This run uses the IHP SG13G2 PDK with a modified .lib file. The gates' delay, capacitance and power values were changed, so the results differ from those of the original IHP SG13G2. The other PDK files (.lef, .gds, wire RC) are unchanged.

===== config.mk =====
export PLATFORM = ihp-sg13g2
export DESIGN_NAME = load_store_unit_flat
export DESIGN_NICKNAME = d
export VERILOG_FILES = /design/src/rtl/lsu_pkg.sv /design/src/rtl/lsu_if.sv /design/src/rtl/lsu_lane_align.sv /design/src/rtl/load_store_unit.sv /design/src/flat_wrapper.sv
export SDC_FILE = /design/constraint.sdc
export NUM_CORES = 1
export LEC_CHECK = 0
export BUFFER_PORTS_ARGS = -buffer_cell sg13g2_buf_1
export CAP_MARGIN = 25
export CORE_ASPECT_RATIO = 1.4
export CORE_UTILIZATION = 55
export DETAILED_ROUTE_END_ITERATION = 10
export GPL_TIMING_DRIVEN = 0
export LIB_FILES = /design/modified/sg13g2_stdcell_typ_1p20V_25C.lib
export PLACE_DENSITY = 0.9
export SETUP_SLACK_MARGIN = 0.1
export SYNTH_ARGS = -nofsm -noshare
export SYNTH_HDL_FRONTEND = slang
export SYNTH_SLANG_ARGS = --single-unit
export TNS_END_PERCENT = 30

===== constraint.sdc =====
create_clock -name clk -period 1.7 [get_ports clk]
set_input_delay 0.17 -clock clk [delete_from_list [all_inputs] [get_ports clk]]
set_output_delay 0.17 -clock clk [all_outputs]
set_load 0.005 [all_outputs]

===== src/rtl/lsu_pkg.sv =====
// Shared types and helpers for the load/store unit.
// LSU_MISALIGN_TRAP_EN selects trap vs. mask handling of misaligned accesses.
package lsu_pkg;

  localparam int DATA_WIDTH = 32;

  localparam logic [1:0] SIZE_BYTE = 2'd0;
  localparam logic [1:0] SIZE_HALF = 2'd1;
  localparam logic [1:0] SIZE_WORD = 2'd2;

  typedef enum logic [2:0] {
    IDLE,
    LOAD,
    RMW_READ,
    WRITE,
    RESP
  } lsu_state_e;

  // True when the low address bits break natural alignment.
  function automatic logic misaligned(
    input logic [1:0] size,
    input logic [1:0] lo
  );
    return (size == SIZE_HALF && lo[0]) ||
           (size[1] && lo != 2'b00);
  endfunction

  // Low address bits forced to the natural alignment of size.
  function automatic logic [1:0] align_low(
    input logic [1:0] size,
    input logic [1:0] lo
  );
    if (size == SIZE_BYTE) return lo;
    if (size == SIZE_HALF) return {lo[1], 1'b0};
    return 2'b00;
  endfunction

endpackage


===== src/rtl/lsu_if.sv =====
// Pipeline-side request/response bundle of the load/store unit.
// master = pipeline, slave = load_store_unit.
interface lsu_if #(
  parameter int AW = 32,
  parameter int DW = 32
);
  logic          reqValid;
  logic          reqReady;
  logic          reqWrite;
  logic [1:0]    reqSize;
  logic          reqSigned;
  logic [AW-1:0] reqAddress;
  logic [DW-1:0] reqWData;
  logic          respValid;
  logic [DW-1:0] respRData;
  logic          respError;

  modport master (
    output reqValid, reqWrite, reqSize,
    output reqSigned, reqAddress, reqWData,
    input  reqReady, respValid,
    input  respRData, respError
  );

  modport slave (
    input  reqValid, reqWrite, reqSize,
    input  reqSigned, reqAddress, reqWData,
    output reqReady, respValid,
    output respRData, respError
  );
endinterface


===== src/rtl/lsu_lane_align.sv =====
// Byte-lane merge for sub-word stores and
// extract/extend for loads (32-bit words only).
module lsu_lane_align
  import lsu_pkg::*;
(
  input  logic [DATA_WIDTH-1:0] word_i,
  input  logic [DATA_WIDTH-1:0] store_data_i,
  input  logic [1:0]            addr_low_i,
  input  logic [1:0]            size_i,
  input  logic                  signed_i,
  output logic [DATA_WIDTH-1:0] merged_o,
  output logic [DATA_WIDTH-1:0] load_data_o
);

  logic [4:0]  sh_b;
  logic [4:0]  sh_h;
  logic [7:0]  lane_b;
  logic [15:0] lane_h;

  assign sh_b = {addr_low_i, 3'b000};
  assign sh_h = {addr_low_i[1], 4'b0000};

  // Store side: overwrite only the addressed lane(s).
  always_comb begin
    merged_o = word_i;
    unique case (size_i)
      SIZE_BYTE: merged_o[sh_b +: 8]  = store_data_i[7:0];
      SIZE_HALF: merged_o[sh_h +: 16] = store_data_i[15:0];
      default:   merged_o = store_data_i;
    endcase
  end

  // Load side: shift lane down, then sign/zero extend.
  always_comb begin
    lane_b      = word_i[sh_b +: 8];
    lane_h      = word_i[sh_h +: 16];
    load_data_o = word_i;
    unique case (size_i)
      SIZE_BYTE:
        load_data_o = {{24{signed_i & lane_b[7]}}, lane_b};
      SIZE_HALF:
        load_data_o = {{16{signed_i & lane_h[15]}}, lane_h};
      default:
        load_data_o = word_i;
    endcase
  end

endmodule


===== src/rtl/load_store_unit.sv =====
// MEM-stage initiator for the word-wide data memory.
// Define LSU_MISALIGN_TRAP_EN to trap misaligned accesses.
module load_store_unit
  import lsu_pkg::*;
#(
  parameter int ADDR_WIDTH = 32,
  parameter int DATA_WIDTH = 32
) (
  input  logic                  clk,
  input  logic                  rst,
  lsu_if.slave                  bus,
  output logic [ADDR_WIDTH-1:0] memAddress,
  output logic                  memWriteEnable,
  output logic [DATA_WIDTH-1:0] memDataWrite,
  input  logic [DATA_WIDTH-1:0] memDataOutput
);

  lsu_state_e            state_q, state_d;
  logic [ADDR_WIDTH-1:0] addr_q, addr_d;
  logic [1:0]            size_q, size_d;
  logic                  signed_q, signed_d;
  logic [DATA_WIDTH-1:0] wdata_q, wdata_d;
  logic [DATA_WIDTH-1:0] mdw_q, mdw_d;
  logic [DATA_WIDTH-1:0] rdata_q, rdata_d;
`ifdef LSU_MISALIGN_TRAP_EN
  logic                  err_q, err_d;
`endif

  logic [1:0]            size_in;
  logic                  trap;
  logic [DATA_WIDTH-1:0] merged;
  logic [DATA_WIDTH-1:0] ld_data;

  lsu_lane_align u_align (
    .word_i      (memDataOutput),
    .store_data_i(wdata_q),
    .addr_low_i  (addr_q[1:0]),
    .size_i      (size_q),
    .signed_i    (signed_q),
    .merged_o    (merged),
    .load_data_o (ld_data)
  );

  // Request capture and sequencing of the memory access.
  always_comb begin
    state_d  = state_q;
    addr_d   = addr_q;
    size_d   = size_q;
    signed_d = signed_q;
    wdata_d  = wdata_q;
    mdw_d    = mdw_q;
    rdata_d  = rdata_q;
`ifdef LSU_MISALIGN_TRAP_EN
    err_d    = err_q;
`endif
    size_in  = (bus.reqSize == 2'd3) ? SIZE_WORD
                                     : bus.reqSize;
    trap     = 1'b0;
    unique case (state_q)
      IDLE: if (bus.reqValid) begin
        addr_d   = bus.reqAddress;
        size_d   = size_in;
        signed_d = bus.reqSigned;
        wdata_d  = bus.reqWData;
`ifdef LSU_MISALIGN_TRAP_EN
        trap  = misaligned(size_in, bus.reqAddress[1:0]);
        err_d = trap;
`else
        addr_d[1:0] = align_low(size_in, bus.reqAddress[1:0]);
`endif
        if (trap) begin
          state_d = RESP;
          rdata_d = '0;
        end else if (!bus.reqWrite) begin
          state_d = LOAD;
        end else if (size_in == SIZE_WORD) begin
          state_d = WRITE;
          mdw_d   = bus.reqWData;
        end else begin
          state_d = RMW_READ;
        end
      end
      LOAD: begin
        rdata_d = ld_data;
        state_d = RESP;
      end
      RMW_READ: begin
        mdw_d   = merged;
        state_d = WRITE;
      end
      WRITE: begin
        rdata_d = '0;
        state_d = RESP;
      end
      RESP:    state_d = IDLE;
      default: state_d = IDLE;
    endcase
  end

  // State registers; reset drops any in-flight request.
  always_ff @(posedge clk) begin
    if (rst) begin
      state_q  <= IDLE;
      addr_q   <= '0;
      size_q   <= SIZE_BYTE;
      signed_q <= 1'b0;
      wdata_q  <= '0;
      mdw_q    <= '0;
      rdata_q  <= '0;
`ifdef LSU_MISALIGN_TRAP_EN
      err_q    <= 1'b0;
`endif
    end else begin
      state_q  <= state_d;
      addr_q   <= addr_d;
      size_q   <= size_d;
      signed_q <= signed_d;
      wdata_q  <= wdata_d;
      mdw_q    <= mdw_d;
      rdata_q  <= rdata_d;
`ifdef LSU_MISALIGN_TRAP_EN
      err_q    <= err_d;
`endif
    end
  end

  assign bus.reqReady  = (state_q == IDLE);
  assign bus.respValid = (state_q == RESP);
  assign bus.respRData = rdata_q;
`ifdef LSU_MISALIGN_TRAP_EN
  assign bus.respError = (state_q == RESP) && err_q;
`else
  assign bus.respError = 1'b0;
`endif

  assign memAddress     = {2'b00, addr_q[ADDR_WIDTH-1:2]};
  assign memWriteEnable = (state_q == WRITE) && !rst;
  assign memDataWrite   = mdw_q;

endmodule


===== src/flat_wrapper.sv =====
// flat-port wrapper written by rule: the top's interface ports become plain ports
module load_store_unit_flat import lsu_pkg::*;
#(
  parameter int ADDR_WIDTH = 32,
  parameter int DATA_WIDTH = 32
)
  (clk, rst, memAddress, memWriteEnable, memDataWrite, memDataOutput, bus_reqValid, bus_reqWrite, bus_reqSize, bus_reqSigned, bus_reqAddress, bus_reqWData, bus_reqReady, bus_respValid, bus_respRData, bus_respError);
  lsu_if #(.AW(32), .DW(32)) bus_i ();
  input  logic clk;
  input  logic rst;
  output logic [ADDR_WIDTH-1:0] memAddress;
  output logic memWriteEnable;
  output logic [DATA_WIDTH-1:0] memDataWrite;
  input  logic [DATA_WIDTH-1:0] memDataOutput;
  input wire logic [$bits(bus_i.reqValid)-1:0] bus_reqValid;
  input wire logic [$bits(bus_i.reqWrite)-1:0] bus_reqWrite;
  input wire logic [$bits(bus_i.reqSize)-1:0] bus_reqSize;
  input wire logic [$bits(bus_i.reqSigned)-1:0] bus_reqSigned;
  input wire logic [$bits(bus_i.reqAddress)-1:0] bus_reqAddress;
  input wire logic [$bits(bus_i.reqWData)-1:0] bus_reqWData;
  output wire logic [$bits(bus_i.reqReady)-1:0] bus_reqReady;
  output wire logic [$bits(bus_i.respValid)-1:0] bus_respValid;
  output wire logic [$bits(bus_i.respRData)-1:0] bus_respRData;
  output wire logic [$bits(bus_i.respError)-1:0] bus_respError;
  assign bus_i.reqValid = bus_reqValid;
  assign bus_i.reqWrite = bus_reqWrite;
  assign bus_i.reqSize = bus_reqSize;
  assign bus_i.reqSigned = bus_reqSigned;
  assign bus_i.reqAddress = bus_reqAddress;
  assign bus_i.reqWData = bus_reqWData;
  assign bus_reqReady = bus_i.reqReady;
  assign bus_respValid = bus_i.respValid;
  assign bus_respRData = bus_i.respRData;
  assign bus_respError = bus_i.respError;
  load_store_unit #(.ADDR_WIDTH(ADDR_WIDTH), .DATA_WIDTH(DATA_WIDTH)) u_core (.clk(clk), .rst(rst), .bus(bus_i), .memAddress(memAddress), .memWriteEnable(memWriteEnable), .memDataWrite(memDataWrite), .memDataOutput(memDataOutput));
endmodule

===== ihp-sg13g2_excerpts/config.mk =====
# From ihp-sg13g2/config.mk (excerpt)
# A value set with ?= is a default, which the design's own settings replace.
export DONT_USE_CELLS += \
sg13g2_lgcp_1 \
sg13g2_sighold \
sg13g2_slgcp_1 \
sg13g2_dfrbp_2
export CORE_MARGIN ?= 17.5
export PLACE_DENSITY ?= 0.65
export MIN_ROUTING_LAYER    ?= Metal2
export MAX_ROUTING_LAYER    ?= Metal5

===== ihp-sg13g2_excerpts/tech.lef =====
# From ihp-sg13g2/lef/sg13g2_tech.lef (excerpt)
LAYER Metal1
  TYPE ROUTING ;
  DIRECTION HORIZONTAL ;
  PITCH 0.42 ;
  WIDTH 0.16 ;
END Metal1
LAYER Metal2
  TYPE ROUTING ;
  DIRECTION VERTICAL ;
  PITCH 0.48 ;
  WIDTH 0.20 ;
END Metal2
LAYER Metal3
  TYPE ROUTING ;
  DIRECTION HORIZONTAL ;
  PITCH 0.42 ;
  WIDTH 0.20 ;
END Metal3
LAYER Metal4
  TYPE ROUTING ;
  DIRECTION VERTICAL ;
  PITCH 0.48 ;
  WIDTH 0.20 ;
END Metal4
LAYER Metal5
  TYPE ROUTING ;
  DIRECTION HORIZONTAL ;
  PITCH 0.42 ;
  WIDTH 0.20 ;
END Metal5
# From ihp-sg13g2/lef/sg13g2_stdcell.lef (excerpt)
SITE CoreSite
  CLASS CORE ;
  SIZE 0.48 BY 3.78 ;
END CoreSite

===== ihp-sg13g2_excerpts/setRC.tcl =====
# From ihp-sg13g2/setRC.tcl (excerpt)
# kohm/um and pF/um, for estimates until the routed wires are extracted.
set_layer_rc -layer Metal2 -resistance 2.53519E-03 -capacitance 1.69121E-04
set_layer_rc -layer Metal3 -resistance 1.54329E-03 -capacitance 1.82832E-04
set_layer_rc -layer Metal4 -resistance 6.31424E-04 -capacitance 1.66454E-04
set_layer_rc -layer Metal5 -resistance 6.84051E-04 -capacitance 8.57431E-05
set_wire_rc -signal -resistance 2.07259E-03 -capacitance 1.73072E-04
set_wire_rc -clock -resistance 2.48603E-03 -capacitance 1.44812E-04

===== ihp-sg13g2_excerpts/modified/cells.lib =====
/* modified .lib: these are not the original PDK's values */
/* An excerpt, not the whole library; the values are the modified ones that the flow read. Cells:
   for some kinds of gate, the type with the most total area after synthesis of the first run. Some
   cells of the worst setup path after synthesis of the first run are included. Some of that path's
   arcs have their delay table, with only the index points near the path's slews and loads. Where
   several tables fit an arc's edges, the slowest sets its delay; tables that set no delay on this
   path are left out. The other tables are samples, cut to their first index points. Everything else
   is left out. */
/* /design/modified/sg13g2_stdcell_typ_1p20V_25C.lib (modified) */
library (sg13g2_stdcell_typ_1p20V_25C) {
  delay_model : table_lookup;
  capacitive_load_unit (1,pf);
  leakage_power_unit : "1pW";
  time_unit : "1ns";
  voltage_unit : "1V";
  nom_voltage : 1.2;
  power_lut_template (POWER_7x7ds1) {
    variable_1 : input_transition_time;
    variable_2 : total_output_net_capacitance;
  }
  lu_table_template (TIMING_DELAY_7x7ds1) {
    variable_1 : input_net_transition;
    variable_2 : total_output_net_capacitance;
  }
  power_lut_template (passive_POWER_7x1ds1) {
    variable_1 : input_transition_time;
  }
  cell (sg13g2_a21oi_1) {
    area : 9.072;
    cell_leakage_power : 171.716;
    pin (Y) {
      direction : "output";
      function : "!((A1*A2)+B1)";
      timing () {
        related_pin : "A2";
        timing_sense : negative_unate;
        timing_type : combinational;
        cell_rise (TIMING_DELAY_7x7ds1) {
          index_1 ("0.0186, 0.0966");
          index_2 ("0.001, 0.0234, 0.039");
          values ( \
            "0.079671, 0.270354, 0.401357", \
            "0.120531, 0.318474, 0.449681" \
          );
        }
      }
    }
    pin (A1) {
      direction : "input";
      capacitance : 0.00319476;
    }
    pin (A2) {
      direction : "input";
      capacitance : 0.00323246;
    }
    pin (B1) {
      direction : "input";
      capacitance : 0.00305099;
    }
  }
  cell (sg13g2_and4_1) {
    area : 14.5152;
    cell_leakage_power : 123.046;
    pin (X) {
      direction : "output";
      function : "(A*B*C*D)";
      timing () {
        related_pin : "A";
        timing_sense : positive_unate;
        timing_type : combinational;
        cell_rise (TIMING_DELAY_7x7ds1) {
          index_1 ("0.0186, 0.0966, 0.174");
          index_2 ("0.001, 0.0234, 0.039");
          values ( \
            "0.16271, 0.28121, 0.346372", \
            "0.20572, 0.325201, 0.390247", \
            "0.240848, 0.36164, 0.42712" \
          );
        }
      }
    }
    pin (A) {
      direction : "input";
      capacitance : 0.00331768;
    }
    pin (B) {
      direction : "input";
      capacitance : 0.00349411;
    }
    pin (C) {
      direction : "input";
      capacitance : 0.00348767;
    }
    pin (D) {
      direction : "input";
      capacitance : 0.00349881;
    }
  }
  cell (sg13g2_buf_1) {
    area : 7.2576;
    cell_leakage_power : 112.523;
    pin (X) {
      direction : "output";
      function : "A";
    }
    pin (A) {
      direction : "input";
      capacitance : 0.00294241;
    }
  }
  cell (sg13g2_buf_8) {
    area : 23.5872;
    pin (X) {
      direction : "output";
      function : "A";
      timing () {
        related_pin : "A";
        timing_sense : positive_unate;
        timing_type : combinational;
        cell_rise (TIMING_DELAY_7x7ds1) {
          index_1 ("0.0186, 0.0966, 0.174");
          index_2 ("0.001, 0.1872");
          values ( \
            "0.0558704, 0.128711", \
            "0.0936785, 0.167695", \
            "0.118276, 0.194256" \
          );
        }
      }
    }
    pin (A) {
      direction : "input";
      capacitance : 0.0111355;
    }
  }
  cell (sg13g2_dfrbpq_1) {
    area : 48.9888;
    cell_leakage_power : 571.778;
    pin (Q) {
      direction : "output";
      function : "IQ";
      timing () {
        related_pin : "CLK";
        timing_sense : non_unate;
        timing_type : rising_edge;
        cell_fall (TIMING_DELAY_7x7ds1) {
          index_1 ("0.0186, 0.0966, 0.174");
          index_2 ("0.001, 0.0234, 0.039");
          values ( \
            "0.21137, 0.286492, 0.333911", \
            "0.262895, 0.338189, 0.385796", \
            "0.297532, 0.372787, 0.420342" \
          );
        }
      }
    }
    pin (CLK) {
      direction : "input";
      capacitance : 0.00318513;
      internal_power () {
        rise_power (passive_POWER_7x1ds1) {
          index_1 ("0.0186, 0.0966, 0.174");
          values ( \
            "0.00706995, 0.00682272, 0.00683962" \
          );
        }
      }
    }
    pin (D) {
      direction : "input";
      capacitance : 0.00163256;
    }
    pin (RESET_B) {
      direction : "input";
      capacitance : 0.00584966;
    }
    ff (IQ,IQN) {
      clear : "RESET_B'";
      clocked_on : "CLK";
      next_state : "D";
    }
  }
  cell (sg13g2_inv_1) {
    area : 5.4432;
    cell_leakage_power : 83.7943;
    pin (Y) {
      direction : "output";
      function : "!(A)";
      timing () {
        related_pin : "A";
        timing_sense : negative_unate;
        timing_type : combinational;
        cell_rise (TIMING_DELAY_7x7ds1) {
          index_1 ("0.0186, 0.0966, 0.174");
          index_2 ("0.001, 0.0234");
          values ( \
            "0.0170687, 0.0704644", \
            "0.0330617, 0.105725", \
            "0.0410512, 0.133655" \
          );
        }
      }
    }
    pin (A) {
      direction : "input";
      capacitance : 0.00358431;
    }
  }
  cell (sg13g2_mux2_1) {
    area : 18.144;
    cell_leakage_power : 273.436;
    pin (X) {
      direction : "output";
      function : "(!S*A0)+(S*A1)";
      timing () {
        related_pin : "S";
        timing_sense : negative_unate;
        timing_type : combinational;
        when : "(A0 * !A1)";
        cell_fall (TIMING_DELAY_7x7ds1) {
          index_1 ("0.0186, 0.0966, 0.174");
          index_2 ("0.001, 0.0234");
          values ( \
            "0.127518, 0.188309", \
            "0.158233, 0.218957", \
            "0.177805, 0.238421" \
          );
        }
      }
    }
    pin (A0) {
      direction : "input";
      capacitance : 0.00414302;
    }
    pin (A1) {
      direction : "input";
      capacitance : 0.00429807;
    }
    pin (S) {
      direction : "input";
      capacitance : 0.00752496;
    }
  }
  cell (sg13g2_nand2_1) {
    area : 7.2576;
    cell_leakage_power : 72.3086;
    pin (Y) {
      direction : "output";
      function : "!(A*B)";
      internal_power () {
        related_pin : "B";
        rise_power (POWER_7x7ds1) {
          index_1 ("0.0186, 0.0966, 0.174");
          index_2 ("0.001, 0.0234, 0.039");
          values ( \
            "0.00170715, 0.00183627, 0.00181467", \
            "0.00157364, 0.00171714, 0.00172169", \
            "0.00167546, 0.00166317, 0.00169565" \
          );
        }
      }
    }
    pin (A) {
      direction : "input";
      capacitance : 0.00300137;
    }
    pin (B) {
      direction : "input";
      capacitance : 0.00309724;
    }
  }
  cell (sg13g2_nand2b_1) {
    area : 9.072;
    pin (Y) {
      direction : "output";
      function : "!(!A_N*B)";
      timing () {
        related_pin : "A_N";
        timing_sense : positive_unate;
        timing_type : combinational;
        cell_fall (TIMING_DELAY_7x7ds1) {
          index_1 ("0.0186, 0.0966, 0.174");
          index_2 ("0.001, 0.0234");
          values ( \
            "0.0626503, 0.158686", \
            "0.0948581, 0.191487", \
            "0.11484, 0.211766" \
          );
        }
      }
    }
    pin (A_N) {
      direction : "input";
      capacitance : 0.00233187;
    }
    pin (B) {
      direction : "input";
      capacitance : 0.00314638;
    }
  }
  cell (sg13g2_nor2b_1) {
    area : 9.072;
    cell_leakage_power : 121.14;
    pin (Y) {
      direction : "output";
      function : "!(A+!B_N)";
      timing () {
        related_pin : "A";
        timing_sense : negative_unate;
        timing_type : combinational;
        cell_rise (TIMING_DELAY_7x7ds1) {
          index_1 ("0.0186, 0.0966, 0.174");
          index_2 ("0.001, 0.0234, 0.039");
          values ( \
            "0.0303769, 0.144556, 0.2221", \
            "0.0500985, 0.17489, 0.252533", \
            "0.06073, 0.20365, 0.282518" \
          );
        }
      }
    }
    pin (A) {
      direction : "input";
      capacitance : 0.00438522;
    }
    pin (B_N) {
      direction : "input";
      capacitance : 0.0033989;
    }
  }
  cell (sg13g2_o21ai_1) {
    area : 9.072;
    cell_leakage_power : 124.107;
    pin (Y) {
      direction : "output";
      function : "!((A1+A2)*B1)";
      timing () {
        related_pin : "A1";
        timing_sense : negative_unate;
        timing_type : combinational;
        cell_rise (TIMING_DELAY_7x7ds1) {
          index_1 ("0.0186, 0.0966, 0.174");
          index_2 ("0.001, 0.0234, 0.039");
          values ( \
            "0.0782046, 0.261644, 0.387251", \
            "0.111558, 0.299557, 0.425496", \
            "0.133244, 0.332005, 0.458405" \
          );
        }
      }
      internal_power () {
        related_pin : "B1";
        rise_power (POWER_7x7ds1) {
          index_1 ("0.0186, 0.0966");
          index_2 ("0.001, 0.0234, 0.039");
          values ( \
            "0.00134639, 0.00175468, 0.00174862", \
            "0.00122446, 0.00156704, 0.00159802" \
          );
        }
      }
    }
    pin (A1) {
      direction : "input";
      capacitance : 0.00448416;
    }
    pin (A2) {
      direction : "input";
      capacitance : 0.004443;
    }
    pin (B1) {
      direction : "input";
      capacitance : 0.00426881;
    }
  }
  cell (sg13g2_or4_1) {
    area : 14.5152;
    cell_leakage_power : 127.832;
    pin (X) {
      direction : "output";
      function : "(A+B+C+D)";
      timing () {
        related_pin : "A";
        timing_sense : positive_unate;
        timing_type : combinational;
        cell_rise (TIMING_DELAY_7x7ds1) {
          index_1 ("0.0186, 0.0966");
          index_2 ("0.001, 0.0234");
          values ( \
            "0.06755, 0.137191", \
            "0.11063, 0.180118" \
          );
        }
      }
    }
    pin (A) {
      direction : "input";
      capacitance : 0.00261373;
    }
    pin (B) {
      direction : "input";
      capacitance : 0.00252212;
    }
    pin (C) {
      direction : "input";
      capacitance : 0.00248903;
    }
    pin (D) {
      direction : "input";
      capacitance : 0.00240611;
    }
  }
  cell (sg13g2_tiehi) {
    area : 7.2576;
    cell_leakage_power : 51.0982;
    pin (L_HI) {
      direction : "output";
      function : "1";
    }
  }
}

Results with the modified .lib:
# Use of the excerpt's cells after synthesis of the first run

Instances and area:

| library cell                  | number | area of all instances (sq um) |
|---|---|---|
| dfrbpq_1                      | 134    | 6564.5 |
| nand2_1                       | 172    | 1248.3 |
| o21ai_1                       | 99     | 898.1 |
| a21oi_1                       | 80     | 725.8 |
| buf_1                         | 80     | 580.6 |
| buf_8                         | 13     | 306.6 |
| nor2b_1                       | 25     | 226.8 |
| and4_1                        | 15     | 217.7 |
| mux2_1                        | 12     | 217.7 |
| nand2b_1                      | 13     | 117.9 |
| inv_1                         | 6      | 32.7 |
| or4_1                         | 2      | 29.0 |
| tiehi                         | 1      | 7.3 |
| types not in the excerpt (23) | 241    | 2673.3 |
| total                         | 893    | 13846.3 |

# Worst setup path after synthesis of the first run, arc by arc

OpenSTA, ideal clock, no wires.

Kind: register -> register
Launch clock arrival: 0.0000 ns

Arcs:

| library cell | timing arc | edge in and out | input transition (ns) | fanout | output load (pF) | cell delay (ns) |
|---|---|---|---|---|---|---|
| dfrbpq_1     | CLK -> Q   | rise -> fall    | 0.0000                | 1      | 0.0110           | 0.2324 |
| buf_8        | A -> X     | fall -> fall    | 0.0589                | 7      | 0.0340           | 0.0940 |
| nand2b_1     | A_N -> Y   | fall -> fall    | 0.0295                | 1      | 0.0034           | 0.0772 |
| buf_2        | A -> X     | fall -> fall    | 0.0360                | 7      | 0.0222           | 0.0977 |
| a21oi_1      | A2 -> Y    | fall -> rise    | 0.0468                | 1      | 0.0050           | 0.1291 |
| buf_4        | A -> X     | rise -> rise    | 0.1022                | 6      | 0.0493           | 0.1548 |
| buf_8        | A -> X     | rise -> rise    | 0.0671                | 10     | 0.0556           | 0.1010 |
| mux2_1       | S -> X     | rise -> fall    | 0.0426                | 1      | 0.0044           | 0.1461 |
| o21ai_1      | A1 -> Y    | fall -> rise    | 0.0364                | 1      | 0.0016           | 0.0909 |

Data arrival time: 1.1232 ns
Required time: 1.5189 ns
Setup slack: 0.3956 ns

Results with the modified .lib:
==> reports/metrics.yaml, run 1 <==
outcome:
  outcome: "complete, but fails checks"
  violations: "max-fanout violations"
timing:
  drv_fanout: 1
  worst_slew_pin_slew_ps: 328
  drv_slew: 0
  fin_crit_ps: 1640
  period_share_pct: 96.3
  fmax_ghz: 0.611
  hold_violations: 0
  rsz0062_at_grt: "true"
  whs_ps: 7.37
  finalSetupViolCount: 0
  tns_ps: 0
  slew_headroom_pct: 86.9
  skew_ps: 10.1
yosys:
  syn_inst: 893
  yosys_most_used_dff: "dfrbpq_1"
  ys_types: 36
  ys.warnings.count: 1
  avgSynthCellArea_um2: 15.5
  seq_area_frac_synth_pct: 47.4
  syn_area_um2: 13800
  synth_seq_cells: 134
global_route:
  grtUsageTotal_pct: 15.7
  grt_pass1_vias: 8673
  grt-ovfl-total: 0
  grtUsagemetal4_pct: 4.75
  antenna_found_initial: 0
  grt_max_degree: 17
  top_usage_layer: "Metal2"
  grt_pass1_wl_um: 65100
  grt_use_metal2_pct: 40.6
  grt_util_metal3_pct: 20.5
power:
  comb_power_share_pct: 14.7
  vdd_ir_drop_max_v: 0.00918
  p_clk_share_pct: 43.9
  power.switching_uw: 2250
  internal_power_uw: 4970
  power_uw: 7230
  powerDensity_nw_per_um2: 366
  leakagePower_uw: 0.483
  switching_share_pct: 31.2
  p_seq_share_pct: 41.3
routing:
  routed_wl_um: 45700
  ant_nets: 0
  dr_total_vias: 9362
  dr.pass1.iters: 5
  vias_per_cell: 6.57
  avgRoutedWirePerCell_um: 32.1
  drtIter0Drc: 939
  drc_errors: 0
layout:
  antenna_cells: 0
  drive_gt1_share_pct: 11.8
  layout.nets: 1523
  layout_common_cells: "321 x buf_1, 170 x nand2_1, 134 x tiehi"
  mostFrequentLayoutCell: "buf_1"
  post-route-util_pct: 80.0
  area_delta_synth_final_pct: 42.7
floorplan:
  die-area_um2: 37700
  fp.dieW_um: 169
  die_h_um: 223
  nWellTaps: 0
  ios: 203
  start_util_pct: 56.0
  core.rowCount: 49
  core_area_um2: 24700
setup_path:
  reg2reg_depth: 8
  cp-end-kind: "flip-flop"
  cp-endpoint: "u_core.memDataWrite[24]"
  arrival_ps: 1860
  r2r_start: "u_core.state_q[0]"
  worstPathRequired_ps: 1920
  start_kind: "flip-flop"
  rr_endpoint: "u_core.memDataWrite[24]"
  rrSetupSlack_ps: 60
  cp-startpoint: "u_core.state_q[0]"
  critical_path_class: "reg -> reg"
  crit_fanout: 8
clocking:
  cts_tree: "done"
  cts.clk_slew.worst_paths_ps: 30
  root_buffer: "buf_8"
  h-tree-depth: 5
  clock_sinks: 134
  clkLatencyLatePin_ps: 420
  cts_made_buffers: 49
  cts_buffer_depth: 3
worst_hold_path:
  hold_path_depth: 3
  hp-class: "in -> reg"
placement:
  dpl.hpwl_um: 31600
  gp_congestion: 0.580
  port_buffers: 199
flow_run:
  max-cap-violations: 0
worst max-delay path: stages, from the launching register on:
cell and delay (ps):
dfrbpq_2 300, or3_1 170, buf_2 110, a21oi_1 160, buf_2 190, buf_4 140
buf_2 150, o21ai_1 110, o21ai_1 130
registers in the layout, indices dropped and copies added (netlist names):
register	flops
u_core.addr_q	32
u_core.bus.respRData	32
u_core.memDataWrite	32
u_core.signed_q	1
u_core.size_q	2
u_core.state_q	3
u_core.wdata_q	32
stage by stage:
stage / instance area [um2] / setup WS [ps] / std cells
6_report: 19800 / 63.5 / 1424
2_1_floorplan: 14800 / 396 / 1028
4_1_cts: 19500 / 93.2 / 1412
3_5_place_dp: 16800 / -184 / 1298
3_3_place_gp: 16300 / 170 / 1227
5_1_grt: 19800 / 4.78 / 1424
metal layers:
metal / wire length, um / vias up / share of wire, %
Metal1: - / 4154 / -
Metal2: 20200 / 4203 / 44
Metal3: 17200 / 959 / 38
Metal4: 8110 / 46 / 18
Metal5: 216 / - / 0.47
power groups by stage:
stage / clock, uW / combinational (uW) / sequential, uW
after floorplan: 0 / 519 / 2970
after global placement: 0 / 804 / 2990
after detailed placement: 0 / 876 / 3000
after CTS: 3150 / 964 / 2980
after global routing: 3320 / 1150 / 3000
final: 3170 / 1070 / 2990
worst min path at each step:
stage	from	slack, ps	endpoint
3_5_place_dp	u_core.bus.respRData[7]	380	u_core.bus.respRData[7]
3_3_place_gp	u_core.bus.respRData[7]	370	u_core.bus.respRData[7]
2_1_floorplan	bus_reqWData[25]	310	u_core.memDataWrite[25]
4_1_cts	bus_reqAddress[1]	3	u_core.addr_q[1]
5_1_grt	bus_reqWData[4]	7	u_core.wdata_q[4]
6_report	bus_reqAddress[1]	7	u_core.addr_q[1]
synth_stat cells, drive strengths merged (3+ instances only):
cell / count / share of area, %
nand2: 172 / 9.0
dfrbpq: 134 / 47
buf: 123 / 8.9
o21ai: 99 / 6.5
a21oi: 80 / 5.2
nand3: 38 / 2.5
a221oi: 34 / 3.6
a22oi: 31 / 2.4
nor3: 28 / 2.0
nand3b: 27 / 2.5
nor2b: 26 / 1.7
nor2: 16 / 0.89
and4: 15 / 1.6
nand2b: 13 / 0.85
mux2: 12 / 1.6
and2: 11 / 0.72
inv: 8 / 0.37
nor4: 8 / 0.71
and3: 7 / 0.64
nand4: 3 / 0.24
layout make-up:
type                            count  area [um2]
Buffer                            123        1300
Multi-Input combinational cell    626        6040
Inverter                            8        50.8
Timing Repair Buffer              341        3250
Sequential cell                   134        6570
Fill cell                         881        4960
Tie cell                          137         994
Clock buffer                       55        1560
cells by family after synthesis:
family	Yosys count	share of synthesized area [%]
compound gates	245	17.8
buf+inv	131	9.32
flops	134	47.4
mux	12	1.57
other cells	2	0.105
simple gates	369	23.8
what timing repair did:
action,4_1_cts,5_1_grt
setup buffers,2,12
endpoints found under the hold margin,60,0
endpoints found under the setup margin,75,93
resized for setup,49,44
pin swaps,13,23
hold buffers,57,0
Power figures use the tool's default switching activity.
==> run 2, diff against run 1 <==
--- a/config.mk
+++ b/config.mk
@@ -5,14 +5,17 @@
 export SDC_FILE = /design/constraint.sdc
 export NUM_CORES = 1
 export LEC_CHECK = 0
+export ABC_AREA = 1
 export BUFFER_PORTS_ARGS = -buffer_cell sg13g2_buf_1
 export CAP_MARGIN = 25
 export CORE_ASPECT_RATIO = 1.4
-export CORE_UTILIZATION = 55
+export CORE_MARGIN = 20
+export CORE_UTILIZATION = 56
+export CTS_BUF_LIST = sg13g2_buf_4 sg13g2_buf_8
 export DETAILED_ROUTE_END_ITERATION = 10
 export GPL_TIMING_DRIVEN = 0
 export LIB_FILES = /design/modified/sg13g2_stdcell_typ_1p20V_25C.lib
-export PLACE_DENSITY = 0.9
+export PLACE_DENSITY = 0.91
 export SETUP_SLACK_MARGIN = 0.1
 export SYNTH_ARGS = -nofsm -noshare
 export SYNTH_HDL_FRONTEND = slang
Results with the modified .lib:
==> run 2 against run 1 <==
Against the previous run: the run still ends with max-fanout violations unresolved; synthesized cell count rose by 22%; global-route usage is 1.7 points lower; clock skew rose by 5.0 ps; worst hold slack improved by 62 ps; critical path depth grew 2; sequential power up 2%; total power decreased by 5.2%; combinational power rose by 17%; clock power down 20%; setup slack improved by 4.4 ps; clock-buffer cell count down 6; critical path type unchanged; largest cell class unchanged; largest power group is now registers.
==> reports/metrics.yaml, run 2 <==
clocking:
  cts_tree: "done"
  clkLatencyLatePin_ps: 340  # -80 ps
  cts_buffer_depth: 3  # unchanged
  clock_sinks: 134  # unchanged
  root_buffer: "buf_8"
  h-tree-depth: 5  # unchanged
  cts_made_buffers: 49  # unchanged
  cts.clk_slew.worst_paths_ps: 30  # about the same
layout:
  stdcell_area_um2: 18900  # -4.5%
  final.fill_count: 1099  # +25%
  mostFrequentLayoutCell: "buf_1"
  regArea_um2: 6570  # about the same
  area_delta_synth_final_pct: 32.1
  layout.nets: 1659  # +8.9%
  antenna_cells: 0  # unchanged
  layout_common_cells: "314 x buf_1, 231 x nand2_1, 141 x inv_1"
  drive_gt1_share_pct: 11.5  # -0.32 points
  multiInputGateArea_um2: 5970  # -1.1%
routing:
  drc_errors: 0  # unchanged
  avgRoutedWirePerCell_um: 27.2  # -15%
  wl_metal2_um: 20100  # -0.58%
  routed_wl_um: 42400  # -7.2%
  dr_total_vias: 9025  # -3.6%
  vias_per_cell: 5.79  # -12%
  ant_nets: 0  # unchanged
  dr.pass1.iters: 5  # unchanged
  wl_metal4_um: 6630  # -18%
  dr_wl_metal3_um: 15600  # -9.2%
  drtIter0Drc: 798  # -15%
floorplan:
  start_util_pct: 57.4  # +1.3 points
  ios: 203  # unchanged
  core.rowCount: 49  # unchanged
  die_h_um: 229  # +2.8%
  die-area_um2: 40100  # +6.3%
  fp.dieW_um: 175  # +3.5%
  nWellTaps: 0  # unchanged
  core_area_um2: 24900  # +0.72%
setup_path:
  cp-end-kind: "flip-flop"
  crit_fanout: 8  # unchanged
  reg2reg_depth: 10  # +2
  critical_path_class: "reg -> reg"
  worstPathRequired_ps: 1810  # -110 ps
  r2r_start: "u_core.state_q[1]"
  start_kind: "flip-flop"
  arrival_ps: 1740  # -120 ps
  rrSetupSlack_ps: 70  # about the same
  rr_endpoint: "u_core.addr_q[27]"
timing:
  drv_slew: 0  # unchanged
  hold_violations: 0  # unchanged
  slew_headroom_pct: 90.0  # +3.1 points
  tns_ps: 0  # unchanged
  whs_ps: 69.8  # +62.4 ps
  finalSetupViolCount: 0  # unchanged
  rsz0062_at_grt: "true"
  fmax_ghz: 0.613  # +0.27%
  worst_slew_pin_slew_ps: 250  # -78.4 ps
  drv_fanout: 1  # unchanged
  period_share_pct: 96.0  # -0.26 points
  skew_ps: 15.1  # +4.97 ps
  fin_crit_ps: 1630  # -4.45 ps
  fin_ws_ps: 67.9  # +4.45 ps
yosys:
  ys_types: 26  # -28%
  seq_area_frac_synth_pct: 46.0  # -1.4 points
  yosysTopAreaCell: "dfrbpq_1"
  synth_common_cells: "232 x nand2_1, 136 x inv_1, 134 x dfrbpq_1"
  syn_area_um2: 14300  # +3.1%
  syn_inst: 1087  # +22%
  avgSynthCellArea_um2: 13.1  # -15%
  synth_seq_cells: 134  # unchanged
  ys.warnings.count: 1  # unchanged
  yosys_most_used_dff: "dfrbpq_1"
  synth_top_cell_area_share_pct: 46.0  # -1.4 points
  synthTopCellsByArea: "dfrbpq_1 46%, nand2_1 12%, o21ai_1 7.8%"
  synthMostInstantiatedCell: "nand2_1"
outcome:
  violations: "max-fanout violations"
  outcome: "complete, but fails checks"
global_route:
  grt_pass1_vias: 8353  # -3.7%
  grt_max_degree: 17  # unchanged
  grtUsagemetal4_pct: 2.81  # -1.9 points
  antenna_found_initial: 0  # unchanged
  grt_use_metal2_pct: 38.1  # -2.5 points
  grtUsageTotal_pct: 14.0  # -1.7 points
  top_usage_layer: "Metal2"
  grt_util_metal3_pct: 18.0  # -2.5 points
  grt-ovfl-total: 0  # unchanged
  grt_pass1_wl_um: 61600  # -5.4%
power:
  leakagePower_uw: 0.487  # +0.81%
  vdd_ir_drop_max_v: 0.00516  # -44%
  power_uw: 6850  # -5.2%
  powerDensity_nw_per_um2: 363  # -0.75%
placement:
  dpl.hpwl_um: 33400  # +5.8%
  port_buffers: 198  # -0.50%
  post_dp_cell_area_um2: 17100  # +2.1%
  dp_slack_ps: -484  # -300 ps
  gp_congestion: 0.571  # -1.6%
worst_hold_path:
  hold_start: "bus_reqWData[28]"
  holdPathEnd: "u_core.wdata_q[28]"
  hp-class: "in -> reg"
  hold_path_depth: 3  # unchanged
flow_run:
  max-cap-violations: 0  # unchanged
[run 2: cell types whose count changed after synthesis, moves of 23 or more]
cell      change
a221oi_1     -34
o21ai_1      +24
nand2_1      +60
nand3b_1     -23
a22oi_1      -31
inv_1       +130
nor2_1      +113
[run 2: kinds of logic (layout without fill, tap and decap cells)]
logic type             after synthesis  after routing  share of synthesized area (%)
and+or+nand+nor                    503            503                           28.0
buffers and inverters              243            581                           12.7
AOI/OAI and AO/OA                  205            205                           13.1
DFF                                134            134                           46.0
other                                2            137                          0.102
[run 2: worst max-delay path, cell delays in order, from the launching register on]
cell and delay, ps:
dfrbpq_1 270, buf_8 100, nor3_2 30, nand2_1 50, buf_4 120, buf_2 110, buf_4 140, buf_2 100
buf_2 140, o21ai_1 130, a21oi_1 210
[run 2: what timing repair did]
action / in CTS / in global routing
pin swaps: 3 / 13
resized for setup: 32 / 45
endpoints found under the setup margin: 82 / 79
hold endpoints to repair: 1 / 0
hold buffers: 1 / 0
setup buffers: 7 / 14
[run 2: how the worst max path moves through the flow]
stage | start | end | slack, ps | depth (start not counted)
2_1_floorplan | u_core.size_q[1] | u_core.memDataWrite[10] | 370 | 14
3_3_place_gp | u_core.size_q[1] | u_core.memDataWrite[13] | 160 | 14
3_5_place_dp | u_core.size_q[1] | u_core.memDataWrite[9] | -480 | 17
4_1_cts | u_core.addr_q[1] | u_core.memDataWrite[23] | 20 | 12
5_1_grt | u_core.size_q[1] | u_core.bus.respRData[21] | -10 | 15
6_report | u_core.state_q[1] | u_core.addr_q[27] | 70 | 10
[run 2: power breakdown]
group          total, uW  internal (uW)  switching, uW
sequential          3050           2940            112
combinational       1250            334            919
clock               2540           1290           1250
total               6850           4570           2280
[run 2: metal layers]
metal / vias to the layer above / part of all wire (%)
Metal3: 755 / 37
Metal5: - / 0.23
Metal2: 3959 / 47
Metal1: 4287 / -
Metal4: 24 / 16
[run 2: through the flow]
step,util (%),std cells
finish,75.8,1560
floorplan,-,1222
detailed placement,68.9,1482
CTS,74.4,1545
global route,75.8,1560
global placement,67.1,1420
[run 2: final cells by class]
type | count | area share, %
Inverter | 143 | 4.36
Timing Repair Buffer | 283 | 12.2
Tie cell | 137 | 5.27
Clock inverter | 6 | 0.173
Buffer | 100 | 5.38
Clock buffer | 49 | 6.12
Multi-Input combinational cell | 708 | 31.7
Sequential cell | 134 | 34.8
==> run 3, diff against run 2 <==
--- a/config.mk
+++ b/config.mk
@@ -9,7 +9,6 @@
 export BUFFER_PORTS_ARGS = -buffer_cell sg13g2_buf_1
 export CAP_MARGIN = 25
 export CORE_ASPECT_RATIO = 1.4
-export CORE_MARGIN = 20
 export CORE_UTILIZATION = 56
 export CTS_BUF_LIST = sg13g2_buf_4 sg13g2_buf_8
 export DETAILED_ROUTE_END_ITERATION = 10
Results with the modified .lib:
==> run 3 against run 2 <==
Against the previous run: the run still ends with max-fanout violations unresolved; cell area up 0.96%; sequential share of layout area is 0.31 points lower; clock skew shrank 8.2 ps; register-to-register slack worse by 60 ps; clock-buffer cell count unchanged; core utilization increased by 0.73 points; sequential power about the same; global-route usage rose by 0.22 points; combinational power is essentially flat; fmax decreased by 3.6%; critical endpoint is now u_core.memDataWrite[12].
==> reports/metrics.yaml, run 3 (synthesized netlist as in run 2, its figures left out) <==
outcome:
  outcome: "complete, but fails checks"
  violations: "max-fanout violations"
placement:
  port_buffers: 198  # unchanged
  dp.cells: 1483  # +0.067%
  dpl.hpwl_um: 32800  # -1.8%
  dp_slack_ps: -520  # -36.1 ps
  gp_congestion: 0.554  # -3.1%
setup_path:
  crit_fanout: 8  # unchanged
  start_kind: "flip-flop"
  crit_top_cell: "buf_16"
  slowest_stage: "dfrbpq_2"
  arrival_ps: 1850  # +110 ps
  worstPathRequired_ps: 1860  # +50 ps
  cp-end-kind: "flip-flop"
  critical_path_class: "reg -> reg"
  cpPeakStageDelay_ps: 290  # +20 ps
  crit_chain: "buf_16 > buf_16 > inv_8 > nand2_2 > nor2_2 > buf_2 > buf_8 > inv_8 > buf_16 > buf_16 > o21ai_1 > buf_4 > nand2_2 > nand2_2 > nor2_1 > nor2_2 > nor2_1 > nor2_1"
clocking:
  root_buffer: "buf_8"
  cts.clk_slew.worst_paths_ps: 30  # about the same
  h-tree-depth: 5  # unchanged
  cts_made_buffers: 49  # unchanged
  clkLatencyLatePin_ps: 330  # about the same
  cts_tree: "done"
  cts_buffer_depth: 3  # unchanged
  clock_sinks: 134  # unchanged
routing:
  dr_wl_metal3_um: 15900  # +2.2%
  vias_per_cell: 5.72  # -1.1%
  wl_metal4_um: 5930  # -11%
  routed_wl_um: 42000  # -0.93%
  ant_nets: 0  # unchanged
  dr.pass1.iters: 4  # -1
  drtIter0Drc: 857  # +7.4%
  wl_metal2_um: 20000  # -0.46%
  dr_total_vias: 8979  # -0.51%
  drc_errors: 0  # unchanged
  avgRoutedWirePerCell_um: 26.8  # -1.5%
global_route:
  grtUsageTotal_pct: 14.2  # +0.22 points
  grt_util_metal3_pct: 19.2  # +1.1 points
  grt_pass1_vias: 8390  # +0.44%
  antenna_found_initial: 0  # unchanged
  grt_use_metal2_pct: 37.2  # -0.98 points
  grt_pass1_wl_um: 60300  # -2.1%
  top_usage_layer: "Metal2"
  grt_max_degree: 17  # unchanged
  grt-ovfl-total: 0  # unchanged
  grtUsagemetal4_pct: 2.63  # -0.18 points
power:
  vdd_ir_drop_max_v: 0.0110  # +110%
  switching_share_pct: 33.1  # -0.16 points
  power.switching_uw: 2270  # -0.55%
  p_clk_share_pct: 36.8  # -0.3 points
  internal_power_uw: 4580  # +0.20%
  powerDensity_nw_per_um2: 359  # -1.0%
  leakagePower_uw: 0.483  # -0.89%
  p_seq_share_pct: 44.6  # about the same
  comb_power_share_pct: 18.6  # +0.3 points
timing:
  fin_crit_ps: 1690  # +61.5 ps
  skew_ps: 6.80  # -8.25 ps
  worst_slew_pin_slew_ps: 269  # +19.4 ps
  drv_fanout: 1  # unchanged
  period_share_pct: 99.6  # +3.6 points
  slew_headroom_pct: 89.3  # -0.78 points
  drv_slew: 0  # unchanged
  rsz0062_at_grt: "true"
  fmax_ghz: 0.590  # -3.6%
  hold_violations: 0  # unchanged
  fin_ws_ps: 6.43  # -61.5 ps
  finalSetupViolCount: 0  # unchanged
floorplan:
  die_h_um: 224  # -2.2%
  die-area_um2: 38100  # -5.0%
  core_area_um2: 24900  # unchanged
  core.rowCount: 49  # unchanged
  start_util_pct: 57.4  # unchanged
  nWellTaps: 0  # unchanged
  ios: 203  # unchanged
  fp.dieW_um: 170  # -2.9%
layout:
  layout.nets: 1668  # +0.54%
  area_delta_synth_final_pct: 33.4
  post-route-util_pct: 76.5  # +0.73 points
  layout_common_cells: "320 x buf_1, 222 x nand2_1, 136 x inv_1"
  mostFrequentLayoutCell: "buf_1"
  stdcell_count: 1569  # +0.58%
  antenna_cells: 0  # unchanged
  drive_gt1_share_pct: 12.7  # +1.3 points
flow_run:
  max-cap-violations: 0  # unchanged
worst_hold_path:
  hp-class: "in -> reg"
-- run 3: area by class of cell --
class / count / area, um2
plain buffers: 100 / 1040
clock buffers: 49 / 1160
clock inverters: 6 / 32.7
fillers: 1069 / 5840
inverters: 143 / 838
multi-input cells: 708 / 6020
flip-flops and latches: 134 / 6570
tie cells: 137 / 994
repair buffers: 292 / 2400
-- run 3: through the flow --
step | hold WS [ps] | area, um2 | TNS (ps) | total power (uW)
2_1_floorplan | 317 | 15300 | 0 | 3730
3_3_place_gp | 376 | 16700 | 0 | 4090
3_5_place_dp | 381 | 17200 | -16260 | 4190
4_1_cts | 50.3 | 18700 | 0 | 6730
5_1_grt | 52.9 | 19100 | -398 | 7140
6_report | 55.8 | 19100 | 0 | 6850
-- run 3: worst paths after layout --
check / start / end / slack, ps / depth (start not counted)
setup / recovery: u_core.size_q[1] / u_core.memDataWrite[12] / 6 / 18
hold / removal: bus_reqWData[2] / u_core.wdata_q[2] / 60 / 3
setup reg to reg: u_core.size_q[1] / u_core.memDataWrite[12] / 6 / 18
hold reg to reg: u_core.addr_q[29] / u_core.addr_q[29] / 390 / 2
-- run 3: critical path, delay by kind of cell, from the launching register on --
| kind | cells | cell delay, ps |
|---|---|---|
| flops | 1 | 290 |
| compound gates | 1 | 70 |
| buf+inv | 9 | 730 |
| simple gates | 8 | 440 |
-- run 3: power by group through the flow --
stage               combinational (uW)  sequential, uW  clock (uW)
floorplan                          695            3040           0
global placement                  1030            3060           0
detailed placement                1120            3070           0
CTS                               1170            3050        2520
global route                      1390            3070        2670
finish                            1270            3050        2520
-- run 3: metal layers --
metal | vias to the layer above | part of all wire [%]
Metal5 | - | 0.35
Metal4 | 28 | 14
Metal1 | 4296 | -
Metal2 | 3916 | 48
Metal3 | 739 | 38
-- run 3: what timing repair did --
| action | CTS | global route |
|---|---|---|
| endpoints found under the setup margin | 85 | 83 |
| setup buffers | 18 | 13 |
| resized for setup | 39 | 62 |
| hold buffers | 0 | 0 |
| pin swaps | 5 | 19 |
